<file path="src/rtl/mem_pkg.sv">
// Shared types and constants for the memory-stage address translation front end.
// Covers access-size encodings, exception codes, page geometry and FSM states.
package mem_pkg;

    localparam int PAGE_BITS = 12;
    localparam int VPN_W     = 32 - PAGE_BITS;
    localparam int PAGE_SIZE = 1 << PAGE_BITS;

    typedef enum logic [1:0] {
        SZ_1B = 2'b00,
        SZ_2B = 2'b01,
        SZ_4B = 2'b10,
        SZ_8B = 2'b11
    } op_size_e;

    typedef enum logic [1:0] {
        EXC_NONE  = 2'b00,
        EXC_GP    = 2'b01,
        EXC_PF_NP = 2'b10,
        EXC_PF_WP = 2'b11
    } exc_code_e;

    typedef enum logic {
        ST_IDLE   = 1'b0,
        ST_SPLIT2 = 1'b1
    } xlate_state_e;

    typedef struct packed {
        logic present;
        logic writable;
    } tlb_flags_t;

    typedef struct packed {
        logic        v;
        logic        rd;
        logic        wr;
        logic        split;
        logic        exc_v;
        logic [1:0]  exc_code;
        logic [31:0] pa0;
        logic [31:0] pa1;
    } xlate_out_t;

    function automatic logic [3:0] op_bytes(input logic [1:0] op_size);
        return 4'd1 << op_size;
    endfunction

endpackage

</file>
<file path="src/rtl/mem_xlate_stage_if.sv">
// Bus bundle between the address-stage latch, the TLB fill path and the D-cache stage.
// The translation stage sits on the slave side; the driver of the pipeline is the master.
interface mem_xlate_stage_if #(
    parameter int TLB_ENTRIES = 8
);
    import mem_pkg::*;

    localparam int IDX_W = $clog2(TLB_ENTRIES);

    logic              i_v;
    logic              i_mem_rd;
    logic              i_mem_wr;
    logic [31:0]       i_lin_addr;
    logic [31:0]       i_seg_off;
    logic [31:0]       i_seg_lim;
    logic [1:0]        i_opSize;
    logic              i_flush;
    logic              i_dc_stall;
    logic              i_fill_we;
    logic [IDX_W-1:0]  i_fill_idx;
    logic [VPN_W-1:0]  i_fill_vpn;
    logic [VPN_W-1:0]  i_fill_pfn;
    logic [1:0]        i_fill_flags;

    logic              o_stall;
    logic              o_v;
    logic              o_mem_rd;
    logic              o_mem_wr;
    logic [31:0]       o_pa0;
    logic [31:0]       o_pa1;
    logic              o_split;
    logic              o_exc_v;
    logic [1:0]        o_exc_code;

    modport master (
        output i_v, i_mem_rd, i_mem_wr, i_lin_addr, i_seg_off, i_seg_lim, i_opSize,
               i_flush, i_dc_stall, i_fill_we, i_fill_idx, i_fill_vpn, i_fill_pfn, i_fill_flags,
        input  o_stall, o_v, o_mem_rd, o_mem_wr, o_pa0, o_pa1, o_split, o_exc_v, o_exc_code
    );

    modport slave (
        input  i_v, i_mem_rd, i_mem_wr, i_lin_addr, i_seg_off, i_seg_lim, i_opSize,
               i_flush, i_dc_stall, i_fill_we, i_fill_idx, i_fill_vpn, i_fill_pfn, i_fill_flags,
        output o_stall, o_v, o_mem_rd, o_mem_wr, o_pa0, o_pa1, o_split, o_exc_v, o_exc_code
    );

endinterface

</file>
<file path="src/rtl/tlb_cam.sv">
// Fully-associative TLB: per-entry storage, single fill write port and parallel VPN compare.
// Lookup reads the registered contents, so a same-cycle fill is only visible after the edge.
module tlb_cam
    import mem_pkg::*;
#(
    parameter  int ENTRIES = 8,
    localparam int IDX_W   = $clog2(ENTRIES)
) (
    input  logic             clk,
    input  logic             rst,
    input  logic             i_fill_we,
    input  logic [IDX_W-1:0] i_fill_idx,
    input  logic [VPN_W-1:0] i_fill_vpn,
    input  logic [VPN_W-1:0] i_fill_pfn,
    input  tlb_flags_t       i_fill_flags,
    input  logic [VPN_W-1:0] i_lk_vpn,
    output logic             o_hit,
    output logic [VPN_W-1:0] o_pfn,
    output tlb_flags_t       o_flags
);

    logic [ENTRIES-1:0] r_valid;
    logic [VPN_W-1:0]   r_vpn   [ENTRIES];
    logic [VPN_W-1:0]   r_pfn   [ENTRIES];
    logic [1:0]         r_flags [ENTRIES];
    logic [1:0]         w_flags;

    // NOTE: only the valid bits are reset; payload is never observed until its entry is written.
    always_ff @(posedge clk or negedge rst) begin
        if (!rst)           r_valid             <= '0;
        else if (i_fill_we) r_valid[i_fill_idx] <= 1'b1;
    end

    always_ff @(posedge clk) begin
        if (i_fill_we) begin
            r_vpn[i_fill_idx]   <= i_fill_vpn;
            r_pfn[i_fill_idx]   <= i_fill_pfn;
            r_flags[i_fill_idx] <= i_fill_flags;
        end
    end

    // Fill software guarantees at most one match, so an OR-reduction is a valid mux.
    always_comb begin
        o_hit   = 1'b0;
        o_pfn   = '0;
        w_flags = '0;
        for (int i = 0; i < ENTRIES; i++) begin
            if (r_valid[i] && (r_vpn[i] == i_lk_vpn)) begin
                o_hit   = 1'b1;
                o_pfn   = o_pfn | r_pfn[i];
                w_flags = w_flags | r_flags[i];
            end
        end
        o_flags = tlb_flags_t'(w_flags);
    end

endmodule

</file>
<file path="src/rtl/mem_xlate_stage.sv">
// Memory-stage front end: segment limit check, TLB translation and two-step handling of
// page-crossing accesses, producing registered physical addresses for the D-cache stage.
module mem_xlate_stage
    import mem_pkg::*;
#(
    parameter int TLB_ENTRIES = 8
) (
    input  logic              clk,
    input  logic              rst,
    mem_xlate_stage_if.slave  bus
);

    xlate_state_e          r_state, w_state_nxt;
    xlate_out_t            r_out, w_out_nxt;
    logic [VPN_W-1:0]      r_pfn0, w_pfn0_nxt;

    logic [3:0]            w_sz;
    logic [PAGE_BITS-1:0]  w_off;
    logic [VPN_W-1:0]      w_vpn, w_lk_vpn, w_pfn;
    logic [32:0]           w_seg_end;
    logic                  w_memop, w_cross, w_gp, w_hit;
    tlb_flags_t            w_flags;
    exc_code_e             w_exc;

    assign w_sz      = op_bytes(bus.i_opSize);
    assign w_off     = bus.i_lin_addr[PAGE_BITS-1:0];
    assign w_vpn     = bus.i_lin_addr[31:PAGE_BITS];
    assign w_memop   = bus.i_mem_rd | bus.i_mem_wr;
    // off + sz > PAGE_SIZE is the same as the last byte carrying into the next page.
    assign w_cross   = w_memop &
                       (({1'b0, w_off} + (PAGE_BITS+1)'(w_sz)) > (PAGE_BITS+1)'(PAGE_SIZE));
    assign w_seg_end = {1'b0, bus.i_seg_off} + 33'(w_sz) - 33'd1;
    assign w_gp      = w_seg_end > {1'b0, bus.i_seg_lim};
    assign w_lk_vpn  = (r_state == ST_SPLIT2) ? w_vpn + VPN_W'(1) : w_vpn;

    tlb_cam #(.ENTRIES(TLB_ENTRIES)) u_tlb (
        .clk          (clk),
        .rst          (rst),
        .i_fill_we    (bus.i_fill_we),
        .i_fill_idx   (bus.i_fill_idx),
        .i_fill_vpn   (bus.i_fill_vpn),
        .i_fill_pfn   (bus.i_fill_pfn),
        .i_fill_flags (tlb_flags_t'(bus.i_fill_flags)),
        .i_lk_vpn     (w_lk_vpn),
        .o_hit        (w_hit),
        .o_pfn        (w_pfn),
        .o_flags      (w_flags)
    );

    // NOTE: every always_comb assigns its outputs a default first, so no path can infer a latch.
    always_comb begin
        w_exc = EXC_NONE;
        if (w_gp)                                   w_exc = EXC_GP;
        else if (!w_hit || !w_flags.present)        w_exc = EXC_PF_NP;
        else if (bus.i_mem_wr && !w_flags.writable) w_exc = EXC_PF_WP;
    end

    // NOTE: state lives in always_ff with <=; combinational blocks use = only.
    always_ff @(posedge clk or negedge rst) begin
        if (!rst) r_state <= ST_IDLE;
        else      r_state <= w_state_nxt;
    end

    always_comb begin
        w_state_nxt = r_state;
        if (bus.i_flush) begin
            w_state_nxt = ST_IDLE;
        end else if (!bus.i_dc_stall) begin
            case (r_state)
                ST_IDLE:   if (bus.i_v && w_cross && (w_exc == EXC_NONE)) w_state_nxt = ST_SPLIT2;
                ST_SPLIT2: w_state_nxt = ST_IDLE;
                default:   w_state_nxt = ST_IDLE;
            endcase
        end
    end

    always_comb begin
        w_out_nxt  = r_out;
        w_pfn0_nxt = r_pfn0;
        if (bus.i_flush) begin
            w_out_nxt  = '0;
            w_pfn0_nxt = '0;
        end else if (!bus.i_dc_stall) begin
            w_out_nxt    = '0;
            w_out_nxt.rd = bus.i_v & bus.i_mem_rd;
            w_out_nxt.wr = bus.i_v & bus.i_mem_wr;
            case (r_state)
                ST_IDLE: begin
                    if (bus.i_v) begin
                        if (!w_memop) begin
                            w_out_nxt.v = 1'b1;
                        end else if (w_exc != EXC_NONE) begin
                            w_out_nxt.v        = 1'b1;
                            w_out_nxt.exc_v    = 1'b1;
                            w_out_nxt.exc_code = w_exc;
                        end else if (w_cross) begin
                            w_pfn0_nxt = w_pfn;
                        end else begin
                            w_out_nxt.v   = 1'b1;
                            w_out_nxt.pa0 = {w_pfn, w_off};
                        end
                    end
                end
                ST_SPLIT2: begin
                    w_out_nxt.v        = 1'b1;
                    w_out_nxt.split    = 1'b1;
                    w_out_nxt.pa0      = {r_pfn0, w_off};
                    w_out_nxt.pa1      = {w_pfn, {PAGE_BITS{1'b0}}};
                    w_out_nxt.exc_v    = (w_exc != EXC_NONE);
                    w_out_nxt.exc_code = w_exc;
                    w_pfn0_nxt         = '0;
                end
                default: ;
            endcase
        end
    end

    always_ff @(posedge clk or negedge rst) begin
        if (!rst) begin
            r_out  <= '0;
            r_pfn0 <= '0;
        end else begin
            r_out  <= w_out_nxt;
            r_pfn0 <= w_pfn0_nxt;
        end
    end

    assign bus.o_stall    = bus.i_dc_stall | (r_state == ST_SPLIT2);
    assign bus.o_v        = r_out.v;
    assign bus.o_mem_rd   = r_out.rd;
    assign bus.o_mem_wr   = r_out.wr;
    assign bus.o_pa0      = r_out.pa0;
    assign bus.o_pa1      = r_out.pa1;
    assign bus.o_split    = r_out.split;
    assign bus.o_exc_v    = r_out.exc_v;
    assign bus.o_exc_code = r_out.exc_code;

endmodule

</file>
<file path="src/flat_wrapper.sv">
// flat-port wrapper written by rule: the top's interface ports become plain ports
module mem_xlate_stage_flat import mem_pkg::*;
#(
    parameter int TLB_ENTRIES = 8
)
  (clk, rst, bus_i_v, bus_i_mem_rd, bus_i_mem_wr, bus_i_lin_addr, bus_i_seg_off, bus_i_seg_lim, bus_i_opSize, bus_i_flush, bus_i_dc_stall, bus_i_fill_we, bus_i_fill_idx, bus_i_fill_vpn, bus_i_fill_pfn, bus_i_fill_flags, bus_o_stall, bus_o_v, bus_o_mem_rd, bus_o_mem_wr, bus_o_pa0, bus_o_pa1, bus_o_split, bus_o_exc_v, bus_o_exc_code);
  mem_xlate_stage_if #(.TLB_ENTRIES(TLB_ENTRIES)) bus_i ();
  input  logic clk;
  input  logic rst;
  input wire logic [$bits(bus_i.i_v)-1:0] bus_i_v;
  input wire logic [$bits(bus_i.i_mem_rd)-1:0] bus_i_mem_rd;
  input wire logic [$bits(bus_i.i_mem_wr)-1:0] bus_i_mem_wr;
  input wire logic [$bits(bus_i.i_lin_addr)-1:0] bus_i_lin_addr;
  input wire logic [$bits(bus_i.i_seg_off)-1:0] bus_i_seg_off;
  input wire logic [$bits(bus_i.i_seg_lim)-1:0] bus_i_seg_lim;
  input wire logic [$bits(bus_i.i_opSize)-1:0] bus_i_opSize;
  input wire logic [$bits(bus_i.i_flush)-1:0] bus_i_flush;
  input wire logic [$bits(bus_i.i_dc_stall)-1:0] bus_i_dc_stall;
  input wire logic [$bits(bus_i.i_fill_we)-1:0] bus_i_fill_we;
  input wire logic [$bits(bus_i.i_fill_idx)-1:0] bus_i_fill_idx;
  input wire logic [$bits(bus_i.i_fill_vpn)-1:0] bus_i_fill_vpn;
  input wire logic [$bits(bus_i.i_fill_pfn)-1:0] bus_i_fill_pfn;
  input wire logic [$bits(bus_i.i_fill_flags)-1:0] bus_i_fill_flags;
  output wire logic [$bits(bus_i.o_stall)-1:0] bus_o_stall;
  output wire logic [$bits(bus_i.o_v)-1:0] bus_o_v;
  output wire logic [$bits(bus_i.o_mem_rd)-1:0] bus_o_mem_rd;
  output wire logic [$bits(bus_i.o_mem_wr)-1:0] bus_o_mem_wr;
  output wire logic [$bits(bus_i.o_pa0)-1:0] bus_o_pa0;
  output wire logic [$bits(bus_i.o_pa1)-1:0] bus_o_pa1;
  output wire logic [$bits(bus_i.o_split)-1:0] bus_o_split;
  output wire logic [$bits(bus_i.o_exc_v)-1:0] bus_o_exc_v;
  output wire logic [$bits(bus_i.o_exc_code)-1:0] bus_o_exc_code;
  assign bus_i.i_v = bus_i_v;
  assign bus_i.i_mem_rd = bus_i_mem_rd;
  assign bus_i.i_mem_wr = bus_i_mem_wr;
  assign bus_i.i_lin_addr = bus_i_lin_addr;
  assign bus_i.i_seg_off = bus_i_seg_off;
  assign bus_i.i_seg_lim = bus_i_seg_lim;
  assign bus_i.i_opSize = bus_i_opSize;
  assign bus_i.i_flush = bus_i_flush;
  assign bus_i.i_dc_stall = bus_i_dc_stall;
  assign bus_i.i_fill_we = bus_i_fill_we;
  assign bus_i.i_fill_idx = bus_i_fill_idx;
  assign bus_i.i_fill_vpn = bus_i_fill_vpn;
  assign bus_i.i_fill_pfn = bus_i_fill_pfn;
  assign bus_i.i_fill_flags = bus_i_fill_flags;
  assign bus_o_stall = bus_i.o_stall;
  assign bus_o_v = bus_i.o_v;
  assign bus_o_mem_rd = bus_i.o_mem_rd;
  assign bus_o_mem_wr = bus_i.o_mem_wr;
  assign bus_o_pa0 = bus_i.o_pa0;
  assign bus_o_pa1 = bus_i.o_pa1;
  assign bus_o_split = bus_i.o_split;
  assign bus_o_exc_v = bus_i.o_exc_v;
  assign bus_o_exc_code = bus_i.o_exc_code;
  mem_xlate_stage #(.TLB_ENTRIES(TLB_ENTRIES)) u_core (.clk(clk), .rst(rst), .bus(bus_i));
endmodule
</file>
<file path="config.mk">
export PLATFORM = asap7
export DESIGN_NAME = mem_xlate_stage_flat
export DESIGN_NICKNAME = d
export VERILOG_FILES = /design/src/rtl/mem_pkg.sv /design/src/rtl/mem_xlate_stage_if.sv /design/src/rtl/tlb_cam.sv /design/src/rtl/mem_xlate_stage.sv /design/src/flat_wrapper.sv
export SDC_FILE = /design/constraint.sdc
export NUM_CORES = 1
export LEC_CHECK = 0
export ABC_AREA = 0
export BUFFER_PORTS_ARGS = -buffer_cell BUFx2_ASAP7_75t_R
export CORE_AREA = 1 1 51.6 26.6
export CORNER = BC
export DETAILED_ROUTE_END_ITERATION = 12
export DIE_AREA = 0 0 52.6 27.6
export PLACE_DENSITY = 0.56
export SYNTH_ARGS = -nofsm -noshare
export SYNTH_HDL_FRONTEND = slang
export SYNTH_SLANG_ARGS = --single-unit
</file>
<file path="constraint.sdc">
# times in ps, capacitances in fF
create_clock -name clk -period 1290 [get_ports clk]
set_input_delay 64.5 -clock clk [delete_from_list [all_inputs] [get_ports clk]]
set_output_delay 64.5 -clock clk [all_outputs]
set_load 3 [all_outputs]
</file>
==> insert_results.sql, run 1 <==
INSERT INTO impl_metrics (metric_group, metric, value, unit) VALUES
('run_status', 'run_status', 'completed', ''),
('detailed_routing', 'postRouteAntennaNets', '0', ''),
('cts', 'cts_made_buffers', '22', ''),
('grt', 'grt_pass1_vias', '23500', ''),
('detailed_routing', 'routed_wire_length_per_instance', '3.56', 'um'),
('setup_path', 'data_required_time_at_the_worst_endpoint', '1342', 'ps'),
('yosys', 'synth.area.top_cells', 'DFFHQNx1_ASAP7_75t_R 26%, AO21x1_ASAP7_75t_R 9.7%, NOR2x1_ASAP7_75t_R 9.0%, DFFASRHQNx1_ASAP7_75t_R 8.7%, XNOR2x2_ASAP7_75t_R 6.7%', ''),
('yosys', 'yosys_warnings', '1', ''),
('power_and_ir_drop', 'cellPowerDensity', '3890', 'nW/um2'),
('place', 'gpl.final_weighted_congestion', '0.658', ''),
('setup_path', 'endpoint_kind', 'register', ''),
('setup_path', 'timing.reg2reg.setup_slack', '572', 'ps'),
('job', 'cap_violations', '0', ''),
('sta', 'worst_clock_skew', '8.24', 'ps'),
('detailed_routing', 'm2Wirelength', '5.47', 'mm'),
('yosys', 'ys_seq_area_frac', '0.344', ''),
('setup_path', 'crit_fanout', '22', ''),
('detailed_routing', 'first_iter_violations', '764', ''),
('yosys', 'synth_largest_type_area_fraction', '0.256', ''),
('cts', 'insertion_delay_to_the_later_sink_of_the_worst_skew_pair', '69', 'ps'),
('cells_and_area', 'num-nets-final', '3191', ''),
('grt', 'grt_first_pass_wirelength', '16.3', 'mm'),
('setup_path', 'worstReg2RegStart', 'u_core.r_state', ''),
('floorplan', 'floorplan.initialDensity', '0.298', ''),
('power_and_ir_drop', 'p_total', '1.59', 'mW'),
('power_and_ir_drop', 'power_leakage', '246', 'nW'),
('place', 'placed_cells_incl_taps', '3298', ''),
('floorplan', 'coreArea', '1280', 'um2'),
('cells_and_area', 'post_route_cells_drive_above_1_share', '0.265', ''),
('setup_path', 'worstSetupStartpoint', 'u_core.r_state', ''),
('sta', 'rsz_0062_raised_after_global_routing', 'no', ''),
('place', 'detailed_place_hpwl', '9.13', 'mm'),
('setup_path', 'critical_path_class', 'register to register', ''),
('yosys', 'most_repeated_cell_in_the_gate_level_netlist_after_synthesis', 'AO21x1_ASAP7_75t_R', ''),
('cts', 'cts_tree', 'built', ''),
('yosys', 'synth_top_area_cell', 'DFFHQNx1_ASAP7_75t_R', ''),
('floorplan', 'io_pins', '223', ''),
('setup_path', 'cp.arrival', '770', 'ps'),
('sta', 'achievable-frequency', '1390', 'MHz'),
('floorplan', 'number_of_rows_created_at_floorplan', '94', ''),
('yosys', 'synth.ff_latch_count', '424', ''),
('cells_and_area', 'antennaDiodeCount', '0', ''),
('grt', 'gr-total-overflow', '0', ''),
('min_path', 'timing.hold.worst.class', 'input pin to async pin', ''),
('yosys', 'mean_cell_area_of_the_mapped_netlist', '0.132', 'um2'),
('cts', 'level_count_of_the_clock_h_tree', '1', ''),
('sta', 'setup_tns', '0', 'ps'),
('floorplan', 'chipHeight', '27.6', 'um'),
('yosys', 'commonest_register_cell_after_synthesis', 'DFFHQNx1_ASAP7_75t_R', ''),
('sta', 'max_slew.worst_pin.slew', '262', 'ps'),
('place', 'port-buffer-count', '210', ''),
('detailed_routing', 'detailedRoute.firstPassIterationCount', '5', ''),
('setup_path', 'rr_worst_depth', '13', ''),
('yosys', 'yosys-top-cells-count', '424 x AO21x1_ASAP7_75t_R, 391 x NOR2x1_ASAP7_75t_R, 336 x DFFHQNx1_ASAP7_75t_R, 171 x BUFx2_ASAP7_75t_R, 170 x INVx1_ASAP7_75t_R', ''),
('sta', 'slew_headroom', '0.180', ''),
('detailed_routing', 'vias_per_cell', '8.80', ''),
('setup_path', 'endpoint', 'u_core.r_pfn0[10]', ''),
('detailed_routing', 'dr_total_vias', '29400', ''),
('sta', 'final_period_minus_worst_setup_slack', '718', 'ps'),
('setup_path', 'startpoint_class', 'register', ''),
('sta', 'finalSetupViolations', '0', ''),
('detailed_routing', 'number_of_remaining_drc_errors', '0', ''),
('cells_and_area', 'flow.area_growth_from_synthesis', '7.02', '%'),
('sta', 'hold_violations', '0', ''),
('setup_path', 'crit-reg2reg-capture', 'u_core.r_pfn0[10]', ''),
('grt', 'grt_start_max_net_pins', '77', ''),
('sta', 'finalCritPeriodShare', '0.557', ''),
('cts', 'cts.sink_count', '424', ''),
('power_and_ir_drop', 'ir_worst_vdd', '0.00182', 'V'),
('cts', 'post_cts_resize_count', '0', ''),
('cts', 'clk_pin_slew', '16', 'ps');
-- cell usage in the layout, fill, tap and decap left out, types with 52 or more instances in the layout --
cell | Yosys | layout
AND3x1_ASAP7_75t_R | 70 | 65
AND4x1_ASAP7_75t_R | 92 | 89
AND5x1_ASAP7_75t_R | 52 | 52
AO21x1_ASAP7_75t_R | 424 | 424
BUFx2_ASAP7_75t_R | 171 | 212
DFFASRHQNx1_ASAP7_75t_R | 88 | 88
DFFHQNx1_ASAP7_75t_R | 336 | 336
INVx1_ASAP7_75t_R | 170 | 170
NAND2x1_ASAP7_75t_R | 91 | 90
NOR2x1_ASAP7_75t_R | 391 | 391
OA21x2_ASAP7_75t_R | 52 | 52
OA22x2_ASAP7_75t_R | 78 | 78
OR3x1_ASAP7_75t_R | 127 | 127
TIEHIx1_ASAP7_75t_R | 1 | 88
XNOR2x2_ASAP7_75t_R | 160 | 160
XOR2x2_ASAP7_75t_R | 66 | 66
-- where the power goes --
part / leakage, nW / switching [mW] / internal (mW) / total (mW)
registers: 61.1 / 0.0911 / 0.591 / 0.682
logic: 173 / 0.213 / 0.244 / 0.457
clock network: 12.2 / 0.193 / 0.259 / 0.452
total: 246 / 0.498 / 1.09 / 1.59
-- cell families (layout without fill, tap and decap cells) --
group / after synthesis / in the layout / synth area share
other cells: 2 / 100 / 0.000229
compound gates: 788 / 788 / 0.226
simple gates: 1077 / 1077 / 0.273
buf+inv: 367 / 433 / 0.0593
flops: 424 / 424 / 0.344
xor+xnor: 228 / 228 / 0.0958
fa+ha+maj: 5 / 5 / 0.00191
-- flip-flops by register name (all words and copies together) (netlist names) --
signal and cells:
u_core.bus.o_exc_code 2, u_core.bus.o_exc_v 1, u_core.bus.o_mem_rd 1, u_core.bus.o_mem_wr 1, u_core.bus.o_pa0 32, u_core.bus.o_pa1 20
u_core.bus.o_split 1, u_core.bus.o_v 1, u_core.r_pfn0 20, u_core.r_state 1, u_core.u_tlb.r_flags 16, u_core.u_tlb.r_pfn 160
u_core.u_tlb.r_valid 8, u_core.u_tlb.r_vpn 160
-- per-layer routing --
metal	vias up	global-route usage	part of all wire
M1	10400	-	-
M2	16400	0.261	0.46
M3	2296	0.129	0.34
M4	299	0.0601	0.16
M5	4	0.0157	0.031
M6	0	0	0.00051
M7	-	0	0
-- metrics by stage --
step            util  worst slack [ps]  hold slack [ps]  area [um2]
2_1_floorplan      -               789             37.2         386
3_3_place_gp   0.309               597             38.6         396
3_5_place_dp   0.309               593             38.9         396
4_1_cts        0.319               585             5.26         409
5_1_grt        0.319               557             7.78         409
6_report       0.319               572             10.0         409
-- worst min path at each step --
| stage | end | slack [ps] | cells after the start |
|---|---|---|---|
| global placement | u_core.bus.o_split | 39 | 1 |
| global route | u_core.bus.o_split | 8 | 2 |
| CTS | u_core.bus.o_split | 5 | 2 |
| detailed placement | u_core.bus.o_pa1[26] | 39 | 1 |
| finish | u_core.bus.o_split | 10 | 2 |
| floorplan | u_core.bus.o_split | 37 | 1 |
-- worst max-delay path, cell delays in order, from the launching register on --
cell and delay (ps):
DFFASRHQNx1_ASAP7_75t_R 93, INVx1_ASAP7_75t_R 86, AND5x2_ASAP7_75t_R 60, AND4x1_ASAP7_75t_R 66
XNOR2x2_ASAP7_75t_R 46, XOR2x2_ASAP7_75t_R 26, OR2x2_ASAP7_75t_R 18, OR5x1_ASAP7_75t_R 77
OR2x2_ASAP7_75t_R 36, AND5x1_ASAP7_75t_R 18, AO221x1_ASAP7_75t_R 23, AO21x1_ASAP7_75t_R 54
OR3x1_ASAP7_75t_R 38, NAND3x1_ASAP7_75t_R 14
-- final cells by class --
type	instances	area [um2]
Clock inverter	11	2.03
Tie cell	100	4.37
Timing Repair Buffer	223	16.5
Multi-Input combinational cell	2098	228
Tap cell	284	8.28
Clock buffer	29	10.8
Fill cell	5834	874
Inverter	170	7.44
Sequential cell	424	131
-- timing repair --
item,in CTS,in global routing
hold buffers,1,0
endpoints found under the hold margin,7,0
setup buffers,0,0
(Power assumes the default switching activity.)
==> inputs of run 2 (changes only) <==
--- a/config.mk
+++ b/config.mk
@@ -11,7 +11,7 @@
 export CORNER = BC
 export DETAILED_ROUTE_END_ITERATION = 12
 export DIE_AREA = 0 0 52.6 27.6
-export PLACE_DENSITY = 0.56
+export PLACE_DENSITY = 0.57
 export SYNTH_ARGS = -nofsm -noshare
 export SYNTH_HDL_FRONTEND = slang
 export SYNTH_SLANG_ARGS = --single-unit
==> constraint.sdc (replaced) <==
# times in ps, capacitances in fF
create_clock -name clk -period 660 [get_ports clk]
set_input_delay 33 -clock clk [delete_from_list [all_inputs] [get_ports clk]]
set_output_delay 33 -clock clk [all_outputs]
set_load 3 [all_outputs]
==> insert_results.sql, run 2 (synthesis results as in run 1) <==
INSERT INTO impl_metrics (metric_group, metric, value, unit) VALUES
('sta', 'slew_headroom', '0.220', ''),
('sta', 'worst_clock_skew', '7.36', 'ps'),
('cts', 'postCtsSetupBuffers', '0', ''),
('detailed_routing', 'wirelength', '11.5', 'mm'),
('cts', 'cts.sink_count', '424', ''),
('place', 'detailed_place_hpwl', '8.66', 'mm'),
('sta', 'achievable-frequency', '1850', 'MHz'),
('detailed_routing', 'm2Wirelength', '5.30', 'mm'),
('sta', 'finalCritPeriodShare', '0.821', ''),
('grt', 'grt_pass1_vias', '23900', ''),
('floorplan', 'chipWidth', '52.6', 'um'),
('cells_and_area', 'multi_input_comb_area', '228', 'um2'),
('sta', 'finalSetupViolations', '0', ''),
('detailed_routing', 'detailedRoute.firstPassIterationCount', '4', ''),
('cts', 'post_cts_resize_count', '0', ''),
('detailed_routing', 'm4_wirelength', '1.72', 'mm'),
('cts', 'cts_tree', 'built', ''),
('run_status', 'run_status', 'completed', ''),
('grt', 'gr-total-overflow', '0', ''),
('cells_and_area', 'final-seq-area', '131', 'um2'),
('cells_and_area', 'filler_cell_count', '5946', ''),
('sta', 'hold_violations', '0', ''),
('sta', 'final_period_minus_worst_setup_slack', '542', 'ps'),
('grt', 'grt_start_max_net_pins', '57', ''),
('detailed_routing', 'm3WireLength', '4.11', 'mm'),
('cts', 'cts-root-buf', 'BUFx16f_ASAP7_75t_R', ''),
('cells_and_area', 'final_common_cell', 'AO21x1_ASAP7_75t_R', ''),
('setup_path', 'rr_worst_depth', '13', ''),
('sta', 'max_slew.worst_pin.slew', '250', 'ps'),
('cts', 'clk_pin_slew', '19', 'ps'),
('job', 'cap_violations', '0', ''),
('setup_path', 'data_required_time_at_the_worst_endpoint', '710', 'ps'),
('cells_and_area', 'post_layout_nonfiller_instances', '3444', ''),
('cts', 'insertion_delay_to_the_later_sink_of_the_worst_skew_pair', '68', 'ps'),
('setup_path', 'crit_fanout', '21', ''),
('detailed_routing', 'dr_total_vias', '29600', ''),
('cells_and_area', 'num-nets-final', '3297', ''),
('setup_path', 'worstSetupStartpoint', 'u_core.r_state', ''),
('sta', 'setup_tns', '0', 'ps'),
('cells_and_area', 'post_route_cells_drive_above_1_share', '0.290', ''),
('floorplan', 'coreArea', '1280', 'um2'),
('min_path', 'timing.hold.worst.class', 'input pin to register', ''),
('cells_and_area', 'antennaDiodeCount', '0', ''),
('cts', 'cts_made_buffers', '21', ''),
('setup_path', 'critical_path_class', 'register to register', ''),
('power_and_ir_drop', 'ir_worst_vdd', '0.00326', 'V'),
('grt', 'grt_first_pass_wirelength', '16.0', 'mm'),
('detailed_routing', 'routed_wire_length_per_instance', '3.32', 'um'),
('detailed_routing', 'number_of_remaining_drc_errors', '0', ''),
('detailed_routing', 'vias_per_cell', '8.59', ''),
('setup_path', 'endpoint', 'u_core.r_pfn0[11]', ''),
('cts', 'cts_max_path_buffers', '3', ''),
('sta', 'finalHoldWorstSlack', '3.18', 'ps'),
('detailed_routing', 'postRouteAntennaNets', '0', ''),
('place', 'gpl.final_weighted_congestion', '0.643', ''),
('cells_and_area', 'layout.cells.most_common_list', '424 x AO21x1_ASAP7_75t_R, 391 x NOR2x1_ASAP7_75t_R, 336 x DFFHQNx1_ASAP7_75t_R, 310 x BUFx2_ASAP7_75t_R, 170 x INVx1_ASAP7_75t_R', ''),
('cts', 'level_count_of_the_clock_h_tree', '1', ''),
('floorplan', 'io_pins', '223', ''),
('setup_path', 'endpoint_kind', 'register', ''),
('cells_and_area', 'postLayoutCellArea', '416', 'um2'),
('sta', 'rsz_0062_raised_after_global_routing', 'no', ''),
('grt', 'track_usage', '0.0903', ''),
('power_and_ir_drop', 'power_leakage', '252', 'nW'),
('setup_path', 'cp.arrival', '592', 'ps'),
('setup_path', 'crit-reg2reg-capture', 'u_core.r_pfn0[11]', ''),
('power_and_ir_drop', 'cellPowerDensity', '7460', 'nW/um2'),
('floorplan', 'floorplan.die_area', '1450', 'um2'),
('setup_path', 'timing.reg2reg.setup_slack', '118', 'ps'),
('sta', 'slew_viol_final', '0', ''),
('floorplan', 'number_of_rows_created_at_floorplan', '94', ''),
('place', 'placedInstanceArea', '397', 'um2'),
('setup_path', 'startpoint_class', 'register', ''),
('detailed_routing', 'first_iter_violations', '843', ''),
('place', 'port-buffer-count', '210', ''),
('cells_and_area', 'flow.area_growth_from_synthesis', '8.99', '%'),
('min_path', 'hold-path-cell-count', '3', ''),
('place', 'placed_cells_incl_taps', '3307', ''),
('floorplan', 'chipHeight', '27.6', 'um'),
('setup_path', 'worstReg2RegStart', 'u_core.r_state', ''),
('floorplan', 'floorplan.initialDensity', '0.298', '');
[run 2: worst min-delay path by stage]
stage,start,endpoint,slack (ps)
after detailed placement,u_core.bus.o_pa1[16],u_core.bus.o_pa1[16],39
after CTS,bus_i_fill_pfn[2],u_core.u_tlb.r_pfn[2][2],0.02
final,bus_i_fill_vpn[15],u_core.u_tlb.r_vpn[0][15],3
after global placement,u_core.bus.o_pa1[16],u_core.bus.o_pa1[16],38
after global routing,bus_i_fill_pfn[2],u_core.u_tlb.r_pfn[4][2],0.6
after floorplan,rst,u_core.bus.o_exc_code[0],16
[run 2: timing repair]
item / CTS / global route
setup endpoints to repair: 0 / 0
hold endpoints to repair: 377 / 0
hold buffers: 99 / 0
[run 2: worst max-delay path: stages, from the launching register on]
cell                     delay, ps
DFFASRHQNx1_ASAP7_75t_R         57
INVx1_ASAP7_75t_R               17
AND5x2_ASAP7_75t_R              46
AND4x1_ASAP7_75t_R              66
XNOR2x2_ASAP7_75t_R             46
OR2x2_ASAP7_75t_R               21
AND5x1_ASAP7_75t_R              34
NAND3x1_ASAP7_75t_R             13
OR4x1_ASAP7_75t_R               30
OA211x2_ASAP7_75t_R             32
AO221x1_ASAP7_75t_R             24
AO21x1_ASAP7_75t_R              51
OR3x1_ASAP7_75t_R               38
NAND3x1_ASAP7_75t_R             14
[run 2: layout make-up]
type | instances | area share
clock buffers | 32 | 0.0274
clock inverters | 6 | 0.00259
inverters | 170 | 0.0179
multi-input cells | 2098 | 0.548
flip-flops and latches | 424 | 0.315
well taps | 284 | 0.0199
tie cells | 100 | 0.0105
repair buffers | 330 | 0.0585
[run 2: routing by layer]
metal / vias up / part of all wire / track usage
M1: 10600 / - / -
M3: 2119 / 0.36 / 0.132
M6: 0 / 0.00052 / 0
M2: 16600 / 0.46 / 0.255
M5: 4 / 0.028 / 0.0130
M4: 290 / 0.15 / 0.0492
M7: - / 0 / 0
[run 2: per-stage QoR]
stage / utilization / power, mW / setup WS [ps]
finish: 0.325 / 3.11 / 118
floorplan: - / 2.07 / 190
global placement: 0.309 / 2.22 / 104
CTS: 0.325 / 3.10 / 134
global route: 0.325 / 3.18 / 116
detailed placement: 0.309 / 2.22 / 99.0
[run 2: power by group]
group	internal (mW)	switching, mW	leakage (nW)
registers	1.15	0.165	61.1
logic	0.486	0.418	179
clock network	0.523	0.361	12.2
total	2.16	0.944	252
